==> src/rtl/decoder_select_arbiter_pkg.sv <==
// Shared definitions for the decoder select arbiter: FSM state encoding and
// a circular priority search that other round-robin arbiters can reuse.
package decoder_select_arbiter_pkg;

   typedef enum logic [1:0] {
      IDLE  = 2'd0,
      GRANT = 2'd1,
      GUARD = 2'd2
   } state_t;

   // Widest request vector the search function handles.
   localparam int MAX_REQ   = 32;
   localparam int MAX_REQ_W = $clog2(MAX_REQ);

   // Returns the first set index scanning ptr, ptr+1, ..., n-1, 0, ..., ptr-1,
   // or -1 when no bit below n is set. ptr must be below n.
   function automatic int rr_search(input logic [MAX_REQ-1:0] req,
                                    input int ptr,
                                    input int n);
      int result;
      int idx;
      result = -1;
      for (int k = MAX_REQ - 1; k >= 0; k--) begin
         if (k < n) begin
            idx = ptr + k;
            if (idx >= n) begin
               idx = idx - n;
            end
            if (req[idx[MAX_REQ_W-1:0]]) begin
               result = idx;
            end
         end
      end
      return result;
   endfunction

endpackage

==> src/rtl/decoder_select_arbiter_if.sv <==
// Bus between the requesting masters and the arbiter: requests in, decoder
// control and decoded active-low selects out.
interface decoder_select_arbiter_if #(
   parameter int WIDTH_OUT = 8,
   parameter int WIDTH_IN  = $clog2(WIDTH_OUT)
);

   logic [WIDTH_OUT-1:0] Request;
   logic [WIDTH_IN-1:0]  A;
   logic                 Enable1_bar;
   logic                 Enable2_bar;
   logic                 Enable3;
   logic                 Active;
   logic [WIDTH_OUT-1:0] Select_bar;

   modport master (
      output Request,
      input  A, Enable1_bar, Enable2_bar, Enable3, Active, Select_bar
   );

   modport slave (
      input  Request,
      output A, Enable1_bar, Enable2_bar, Enable3, Active, Select_bar
   );

endinterface

==> src/rtl/decoder_select_arbiter_ttl_74138.sv <==
// Generic 74138-style decoder: with both active-low enables low and the
// active-high enable high, output line A is driven low; otherwise all high.
module ttl_74138 #(
   parameter int WIDTH_OUT  = 8,
   parameter int WIDTH_IN   = $clog2(WIDTH_OUT),
   parameter int DELAY_RISE = 0,
   parameter int DELAY_FALL = 0
) (
   input  logic                 Enable1_bar,
   input  logic                 Enable2_bar,
   input  logic                 Enable3,
   input  logic [WIDTH_IN-1:0]  A,
   output logic [WIDTH_OUT-1:0] Select_bar
);

   logic enabled;
   logic delay_unused;

   assign enabled = !Enable1_bar && !Enable2_bar && Enable3;

   // Rise/fall delays are timing annotation for board-level models only;
   // the synthesized decoder is zero-delay logic.
   assign delay_unused = (DELAY_RISE != 0) || (DELAY_FALL != 0);

   // Pull exactly the addressed line low while the decoder is enabled.
   always_comb begin
      Select_bar = '1;
      if (enabled) begin
         Select_bar[A] = 1'b0;
      end
   end

endmodule

==> src/rtl/decoder_select_arbiter.sv <==
// Round-robin arbiter sharing one 74138 decoder among WIDTH_OUT requesters.
// Each tenure lasts 1..MAX_HOLD cycles and is followed by GUARD_CYCLES of
// decoder-disabled time so two owners never overlap on the select lines.
module decoder_select_arbiter
   import decoder_select_arbiter_pkg::*;
#(
   parameter int WIDTH_OUT    = 8,
   parameter int WIDTH_IN     = $clog2(WIDTH_OUT),
   parameter int MAX_HOLD     = 4,
   parameter int GUARD_CYCLES = 1,
   parameter int DELAY_RISE   = 0,
   parameter int DELAY_FALL   = 0
) (
   input logic                    Clk,
   input logic                    Clear_bar,
   decoder_select_arbiter_if.slave bus
);

   localparam int HOLD_W  = $clog2(MAX_HOLD + 1);
   localparam int GUARD_W = $clog2(GUARD_CYCLES + 1);

   state_t               state_q, state_d;
   logic [WIDTH_IN-1:0]  a_q, a_d;
   logic [WIDTH_IN-1:0]  ptr_q, ptr_d;
   logic [HOLD_W-1:0]    hold_q, hold_d;
   logic [GUARD_W-1:0]   guard_q, guard_d;
   logic                 grant_q;

   int                   win_int;
   logic                 win_found;
   logic [WIDTH_IN-1:0]  win_idx;

   logic                 en1_bar;
   logic                 en2_bar;
   logic                 en3;

   // Circular search for the next owner starting at the round-robin pointer.
   always_comb begin
      win_int   = rr_search(MAX_REQ'(bus.Request), int'(ptr_q), WIDTH_OUT);
      win_found = (win_int >= 0);
      win_idx   = WIDTH_IN'(win_int);
   end

   // Next-state logic: pick an owner, time its tenure, then run the guard gap.
   always_comb begin
      state_d = state_q;
      a_d     = a_q;
      ptr_d   = ptr_q;
      hold_d  = hold_q;
      guard_d = guard_q;
      case (state_q)
         IDLE: begin
            if (win_found) begin
               state_d = GRANT;
               a_d     = win_idx;
               hold_d  = '0;
            end
         end
         GRANT: begin
            if (!bus.Request[a_q] || (hold_q == HOLD_W'(MAX_HOLD - 1))) begin
               state_d = GUARD;
               guard_d = '0;
               ptr_d   = (a_q == WIDTH_IN'(WIDTH_OUT - 1)) ? '0 : a_q + WIDTH_IN'(1);
            end else begin
               hold_d = hold_q + HOLD_W'(1);
            end
         end
         GUARD: begin
            if (guard_q == GUARD_W'(GUARD_CYCLES - 1)) begin
               if (win_found) begin
                  state_d = GRANT;
                  a_d     = win_idx;
                  hold_d  = '0;
               end else begin
                  state_d = IDLE;
               end
            end else begin
               guard_d = guard_q + GUARD_W'(1);
            end
         end
         default: begin
            state_d = IDLE;
         end
      endcase
   end

   // State, owner, pointer and counters; grant_q is a dedicated flop so the
   // decoder enables come straight from a register and cannot glitch.
   always_ff @(posedge Clk or negedge Clear_bar) begin
      if (!Clear_bar) begin
         state_q <= IDLE;
         a_q     <= '0;
         ptr_q   <= '0;
         hold_q  <= '0;
         guard_q <= '0;
         grant_q <= 1'b0;
      end else begin
         state_q <= state_d;
         a_q     <= a_d;
         ptr_q   <= ptr_d;
         hold_q  <= hold_d;
         guard_q <= guard_d;
         grant_q <= (state_d == GRANT);
      end
   end

   assign en1_bar = ~grant_q;
   assign en2_bar = ~grant_q;
   assign en3     = grant_q;

   assign bus.A           = a_q;
   assign bus.Enable1_bar = en1_bar;
   assign bus.Enable2_bar = en2_bar;
   assign bus.Enable3     = en3;
   assign bus.Active      = grant_q;

   ttl_74138 #(
      .WIDTH_OUT  (WIDTH_OUT),
      .WIDTH_IN   (WIDTH_IN),
      .DELAY_RISE (DELAY_RISE),
      .DELAY_FALL (DELAY_FALL)
   ) u_decoder (
      .Enable1_bar (en1_bar),
      .Enable2_bar (en2_bar),
      .Enable3     (en3),
      .A           (a_q),
      .Select_bar  (bus.Select_bar)
   );

endmodule

==> src/flat_wrapper.sv <==
// flat-port wrapper written by rule: the top's interface ports become plain ports
module decoder_select_arbiter_flat import decoder_select_arbiter_pkg::*;
#(
   parameter int WIDTH_OUT    = 8,
   parameter int WIDTH_IN     = $clog2(WIDTH_OUT),
   parameter int MAX_HOLD     = 4,
   parameter int GUARD_CYCLES = 1,
   parameter int DELAY_RISE   = 0,
   parameter int DELAY_FALL   = 0
)
  (Clk, Clear_bar, bus_Request, bus_A, bus_Enable1_bar, bus_Enable2_bar, bus_Enable3, bus_Active, bus_Select_bar);
  decoder_select_arbiter_if #(.WIDTH_OUT(WIDTH_OUT), .WIDTH_IN(WIDTH_IN)) bus_i ();
  input logic Clk;
  input logic Clear_bar;
  input wire logic [$bits(bus_i.Request)-1:0] bus_Request;
  output wire logic [$bits(bus_i.A)-1:0] bus_A;
  output wire logic [$bits(bus_i.Enable1_bar)-1:0] bus_Enable1_bar;
  output wire logic [$bits(bus_i.Enable2_bar)-1:0] bus_Enable2_bar;
  output wire logic [$bits(bus_i.Enable3)-1:0] bus_Enable3;
  output wire logic [$bits(bus_i.Active)-1:0] bus_Active;
  output wire logic [$bits(bus_i.Select_bar)-1:0] bus_Select_bar;
  assign bus_i.Request = bus_Request;
  assign bus_A = bus_i.A;
  assign bus_Enable1_bar = bus_i.Enable1_bar;
  assign bus_Enable2_bar = bus_i.Enable2_bar;
  assign bus_Enable3 = bus_i.Enable3;
  assign bus_Active = bus_i.Active;
  assign bus_Select_bar = bus_i.Select_bar;
  decoder_select_arbiter #(.WIDTH_OUT(WIDTH_OUT), .WIDTH_IN(WIDTH_IN), .MAX_HOLD(MAX_HOLD), .GUARD_CYCLES(GUARD_CYCLES), .DELAY_RISE(DELAY_RISE), .DELAY_FALL(DELAY_FALL)) u_core (.Clk(Clk), .Clear_bar(Clear_bar), .bus(bus_i));
endmodule
==> config.mk <==
export PLATFORM = asap7
export DESIGN_NAME = decoder_select_arbiter_flat
export DESIGN_NICKNAME = d
export VERILOG_FILES = /design/src/rtl/decoder_select_arbiter_pkg.sv /design/src/rtl/decoder_select_arbiter_if.sv /design/src/rtl/decoder_select_arbiter_ttl_74138.sv /design/src/rtl/decoder_select_arbiter.sv /design/src/flat_wrapper.sv
export SDC_FILE = /design/constraint.sdc
export NUM_CORES = 1
export LEC_CHECK = 0
export ABC_AREA = 1
export BUFFER_PORTS_ARGS = -buffer_cell BUFx2_ASAP7_75t_R
export CAP_MARGIN = 15
export CORE_MARGIN = 1
export CORE_UTILIZATION = 30
export CORNER = TC
export CTS_CLUSTER_SIZE = 25
export DETAILED_ROUTE_END_ITERATION = 12
export PLACE_DENSITY = 0.57
export SYNTH_ARGS = -nofsm -noshare
export SYNTH_HDL_FRONTEND = slang
export SYNTH_SLANG_ARGS = --single-unit
export TNS_END_PERCENT = 100
==> constraint.sdc <==
# times in ps, capacitances in fF
create_clock -name Clk -period 750 [get_ports Clk]
set_clock_uncertainty 15 [all_clocks]
set_input_delay 75 -clock Clk [delete_from_list [all_inputs] [get_ports Clk]]
set_output_delay 75 -clock Clk [all_outputs]
set_load 1 [all_outputs]
==> flow_metrics.py, run 1 <==
metrics = {
    "setup_path": {
        "cp_top_family": "flip-flops",
        "critical_path_buf_inv_count": 3,
        "crit_chain": "XOR2x2, INVx6, NAND2x2, NAND2x2, OAI21x1, INVx2, NAND2x2, NOR2x1, AOI21x1, INVx4, NAND2x2",
        "max_stage_delay_ps": 138,
        "critical_path_class": "reg2reg",
        "cp_data_required_time_ps": 757,
        "critPathSlowestCell": "DFFASRHQNx1",
        "path_max_fanout": 20,
        "crit_top_cell": "NAND2x2",
        "setup.worst_path.end_class": "flop",
        "arrival_ps": 464,
        "critPathLaunchType": "flop",
    },
    "status": {
        "outcome": "finished, final reports clean",
    },
    "job": {
        "maxCapViolCount": 0,
    },
    "sta": {
        "tightest_slew_ps": 207,
        "rsz0062_at_grt": "false",
        "finalSetupViolCount": 0,
        "maxSlewHeadroom_pct": 35.3,
        "period_needed_ps": 457,
        "hold_viol": 0,
        "clock.fmax_mhz": 2190,
        "slew_viol_final": 0,
        "period_share_pct": 61.0,
        "finalSetupTns_ps": 0,
    },
    "route": {
        "final_antenna_net_count": 0,
        "viasPerCell": 5.61,
        "wl_m2_um": 197,
        "routed_wl_um": 438,
        "routedWlPerCell_um": 1.46,
        "dr_total_vias": 1682,
        "m4WireLength_um": 26,
        "drt_iter0_markers": 10,
        "first_pass_iters": 2,
        "wl_m3_um": 206,
        "drc": 0,
    },
    "global_route": {
        "first_global_vias": 1641,
        "grt_overflow": 0,
        "busiest_layer": "M2",
        "m3_usage_pct": 9.92,
        "grt_max_degree": 21,
        "grt_pass1_wl_um": 749,
        "grt_util_m2_pct": 12.1,
        "gr-usage-all-layers_pct": 5.06,
        "m4_usage_pct": 1.77,
    },
    "place": {
        "routabilityCongestion": 0.524,
        "place_hpwl_um": 380,
        "io_buffers": 24,
    },
    "yosys": {
        "synthesis.area_sq_um": 22.8,
        "syn_inst": 210,
        "yosysWarnings": 1,
        "syn_avg_cell_area_sq_um": 0.108,
        "synth_seq_cells": 11,
        "synth.distinct_cells": 26,
        "ys_seq_area_share_pct": 18.3,
    },
    "floorplan": {
        "fp.coreArea_sq_um": 72.3,
        "rows": 31,
        "io_pins": 25,
        "die_h_um": 10.7,
        "start_util_pct": 31.5,
        "die_area_sq_um": 115,
        "die_w_um": 10.7,
    },
    "cts": {
        "cts.path.max_buffers": 2,
        "post-cts-setup-buffers": 0,
        "cts-root-buf": "BUFx2",
        "clkSlewWorstSetupHoldPaths_ps": 22,
        "cts_made_buffers": 3,
        "clk_latency_ps": 41,
        "cts.sinks": 11,
        "cts_hold_buf": 0,
        "h-tree-depth": 1,
        "cts.repair.resized": 0,
        "tritoncts": "done",
    },
    "layout": {
        "syn_to_final_growth_pct": 14.9,
        "finalNetCount": 249,
        "drive_above_1_share_pct": 26.5,
        "nFillCells": 424,
        "diodes": 0,
    },
    "worst_hold_path": {
        "hp-class": "in2async",
    },
}
cell usage after synthesis:
library cell	count	area (sq um)
NOR2x1	32	2.80
NAND2x1	30	2.62
INVx1	24	1.05
OAI21x1	22	2.57
AOI21x1	19	2.22
AO21x1	16	1.40
DFFASRHQNx1	11	4.17
AND2x2	8	0.700
OR3x1	8	0.700
OA21x2	7	0.714
BUFx2	6	0.437
NAND2x2	4	0.583
XOR2x2	4	0.642
INVx2	3	0.175
NOR2x2	3	0.437
BUFx3	2	0.175
BUFx6f	2	0.292
AND3x1	1	0.0875
AO221x1	1	0.146
INVx3	1	0.0729
INVx4	1	0.0875
INVx6	1	0.117
NAND3x2	1	0.292
OR2x2	1	0.0875
TIEHIx1	1	0.0437
XNOR2x2	1	0.160
logic make-up after synthesis:
group	Yosys count	synth area share [%]
buffers and inverters	40	10.6
flip-flops	11	18.3
XOR/XNOR	5	3.52
other	1	0.192
AO/OA/AOI/OAI	65	30.9
AND/OR/NAND/NOR	88	36.5
worst paths after layout:
check,startpoint,to,slack (ps),cells past startpoint
setup reg to reg,u_core.ptr_q[0],u_core.state_q[0],293,11
hold reg to reg,u_core.hold_q[2],u_core.hold_q[2],42,1
max in group asynchronous,Clear_bar,u_core.ptr_q[0],686,1
hold / removal,Clear_bar,u_core.hold_q[2],16,1
min in group Clk,u_core.hold_q[2],u_core.hold_q[2],42,1
setup / recovery,u_core.ptr_q[0],u_core.state_q[0],293,11
placed cells by master (no fill, tap or decap), drive strengths merged:
cell	netlist	final
AND2	8	8
AND3	1	1
AO21	16	16
AO221	1	1
AOI21	19	19
BUF	10	28
DFFASRHQN	11	11
INV	30	30
NAND2	34	34
NAND3	1	1
NOR2	35	35
OA21	7	7
OAI21	22	22
OR2	1	1
OR3	8	8
TIEHI	1	11
XNOR2	1	1
XOR2	4	4
worst register-to-register path: cells and delay by family (launching register included):
family | cells | stage delay [ps]
AOI/OAI and AO/OA | 2 | 66
xor gates and xnor gates | 1 | 83
buffers and inverters | 3 | 54
DFF | 1 | 138
and+or+nand+nor | 5 | 83
cell type report:
cell class | count | area, sq um | share of cell area [%]
multi-input combinational | 158 | 16.2 | 61.8
sequential | 11 | 4.17 | 15.9
tap | 62 | 1.81 | 6.91
timing repair buffer | 24 | 1.75 | 6.69
inverter | 30 | 1.50 | 5.74
tie | 11 | 0.481 | 1.84
clock buffer | 4 | 0.292 | 1.11
per-layer routing:
layer  share of wire, %  vias to the layer above
M1                    -                      709
M2                   45                      924
M3                   47                       40
M4                  5.9                        9
M5                  1.6                        0
M6                    0                        0
M7                    0                        -
registers in the layout, indices dropped and copies added (netlist names):
signal	count
u_core.bus.A	3
u_core.ptr_q	3
u_core.state_q	2
u_core.hold_q	3
through the flow:
stage | instances | util (%) | cell area, sq um | hold WS, ps | setup WS, ps
after floorplan | 220 | - | 23.2 | 38.8 | 391
after global placement | 296 | 35.8 | 25.9 | 42.5 | 290
after detailed placement | 296 | 35.8 | 25.9 | 43.1 | 288
after CTS | 300 | 36.2 | 26.2 | 15.1 | 291
after global routing | 300 | 36.2 | 26.2 | 15.6 | 274
final | 300 | 36.2 | 26.2 | 15.7 | 293
Power of run 1 is not shown: default switching activity piles up to over one toggle a cycle in this logic, so the estimate is an artifact.
==> run 2, diff against run 1 <==
Settings changed: ABC_AREA 1 to 0, PLACE_DENSITY 0.57 to 0.59.
Clock period 750 ps to 390 ps, I/O delays scaled along.
==> flow_metrics.py, run 2 <==
metrics = {
    "status": {
        "outcome": "finished, final reports clean",
    },
    "route": {
        "first_pass_iters": 3,
        "viasPerCell": 6.41,
        "final_antenna_net_count": 0,
        "drt_iter0_markers": 25,
        "routed_wl_um": 472,
        "drc": 0,
        "routedWlPerCell_um": 1.67,
        "dr_total_vias": 1807,
    },
    "yosys": {
        "yosys.area.top_type_share_pct": 19.1,
        "syn_inst": 188,
        "ys_seq_area_share_pct": 19.1,
        "synth.distinct_cells": 34,
        "syn_avg_cell_area_sq_um": 0.116,
        "synth_seq_cells": 11,
        "ys_async_sr_fraction_pct": 100,
        "synth_area_leaders": "DFFASRHQNx1 19%, OA211x2 7.5%, OR4x1 5.6%",
        "synthFlopType": "DFFASRHQNx1",
        "synthesis.area_sq_um": 21.8,
        "synth.top_cells.by_count": "14 x INVx1, 14 x OA211x2, 13 x NAND2x1",
        "yosysTopAreaCell": "DFFASRHQNx1",
        "yosysWarnings": 1,
    },
    "job": {
        "maxCapViolCount": 0,
    },
    "floorplan": {
        "rows": 31,
        "die_h_um": 10.5,
        "io_pins": 25,
        "die_area_sq_um": 111,
        "start_util_pct": 30.7,
        "die_w_um": 10.5,
        "fp.coreArea_sq_um": 71.0,
    },
    "global_route": {
        "grt_overflow": 0,
        "grt_max_degree": 25,
        "gr-usage-all-layers_pct": 5.30,
        "grt_pass1_wl_um": 762,
        "busiest_layer": "M2",
        "first_global_vias": 1688,
        "m3_usage_pct": 11.1,
        "grt_util_m2_pct": 12.0,
        "m4_usage_pct": 1.51,
    },
    "sta": {
        "clock.fmax_mhz": 2700,
        "period_share_pct": 94.9,
        "period_needed_ps": 370,
        "finalSetupTns_ps": 0,
        "hold_viol": 0,
        "slew_viol_final": 0,
        "tightest_slew_ps": 99.5,
        "finalSetupViolCount": 0,
        "maxSlewHeadroom_pct": 68.9,
        "rsz0062_at_grt": "false",
    },
    "layout": {
        "syn_to_final_growth_pct": 17.1,
        "drive_above_1_share_pct": 40.5,
        "finalNetCount": 231,
        "mostFrequentLayoutCell": "BUFx2",
        "fin_util_pct": 36.0,
        "final_cell_mix": "30 x BUFx2, 14 x INVx1, 14 x OA211x2, 13 x NAND2x1",
        "diodes": 0,
    },
    "cts": {
        "cts.sinks": 11,
        "cts_made_buffers": 3,
        "cts.repair.resized": 0,
        "tritoncts": "done",
        "clk_latency_ps": 41,
        "clkSlewWorstSetupHoldPaths_ps": 22,
        "cts-root-buf": "BUFx2",
        "cts.path.max_buffers": 2,
        "h-tree-depth": 1,
    },
    "place": {
        "place_hpwl_um": 389,
        "routabilityCongestion": 0.530,
        "io_buffers": 24,
    },
    "setup_path": {
        "path_max_fanout": 15,
        "critical_path_class": "reg2reg",
        "reg2reg_to": "u_core.bus.A[1]",
        "cp_data_required_time_ps": 398,
        "rr_worst_depth": 9,
        "setup.worst_path.end_class": "flop",
        "critPathLaunchType": "flop",
        "r2r_setup_slack_ps": 20,
        "r2r_start": "u_core.ptr_q[1]",
        "arrival_ps": 378,
    },
    "worst_hold_path": {
        "hp-class": "in2async",
    },
}
==> run 2: cell count changes after synthesis, sizes merged, moves of 5 or more <==
cell and delta:
NOR2 -26, NAND2 -19, OAI21 -15, OA211 +14, INV -12, OR4 +12
AND3 +11, AOI21 -11, AO21 -5, OR2 +5
==> run 2: worst max path at each step <==
| stage | from | to | depth (start not counted) |
|---|---|---|---|
| floorplan | u_core.ptr_q[1] | u_core.bus.A[2] | 9 |
| global placement | u_core.ptr_q[1] | u_core.bus.A[1] | 9 |
| detailed placement | u_core.ptr_q[1] | u_core.bus.A[1] | 9 |
| CTS | u_core.ptr_q[1] | u_core.bus.A[1] | 9 |
| global route | u_core.ptr_q[1] | u_core.bus.A[1] | 9 |
| finish | u_core.ptr_q[1] | u_core.bus.A[1] | 9 |
==> run 2: final cells by class <==
cell class / instances / area, sq um
Tie cell: 11 / 0.481
Clock buffer: 4 / 0.292
Fill cell: 376 / 45.4
Tap cell: 62 / 1.81
Multi-Input combinational cell: 145 / 15.5
Inverter: 18 / 0.846
Sequential cell: 11 / 4.17
Timing Repair Buffer: 31 / 2.45
==> run 2: metal layers <==
| metal | wire (um) | vias up |
|---|---|---|
| M5 | 7 | 0 |
| M7 | 0 | - |
| M3 | 246 | 87 |
| M6 | 0 | 0 |
| M1 | - | 726 |
| M2 | 188 | 980 |
| M4 | 29 | 14 |
==> run 2: kinds of logic after synthesis <==
family / count (synthesis) / synth area share, %
AO/OA/AOI/OAI: 62 / 33.3
XOR/XNOR: 5 / 3.75
buffers and inverters: 31 / 9.63
flip-flops: 11 / 19.1
other: 1 / 0.201
AND/OR/NAND/NOR: 78 / 34.0
==> run 2: critical path, stage by stage (launching register included) <==
cell and delay (ps):
DFFASRHQNx1 63, BUFx3 35, OR2x2 36, XNOR2x1 34
OR3x1 39, OA21x2 27, AND3x1 20, OR5x1 48
AO31x2 21, AOI21x1 11
==> run 2: metrics by stage <==
step / hold WS [ps] / worst slack [ps] / area, sq um / instances
floorplan: 2.84 / 37.3 / 22.2 / 198
global placement: 29.2 / 27.0 / 25.1 / 276
detailed placement: 29.0 / 24.4 / 25.1 / 276
CTS: 10.6 / 22.8 / 25.5 / 282
global route: 11.1 / 11.6 / 25.5 / 282
finish: 10.1 / 19.7 / 25.5 / 282
==> run 2: what timing repair did <==
item,CTS,global route
endpoints found under the hold margin,11,0
setup buffers,0,0
hold buffers,2,0
Power of run 2 is left out for the same reason.
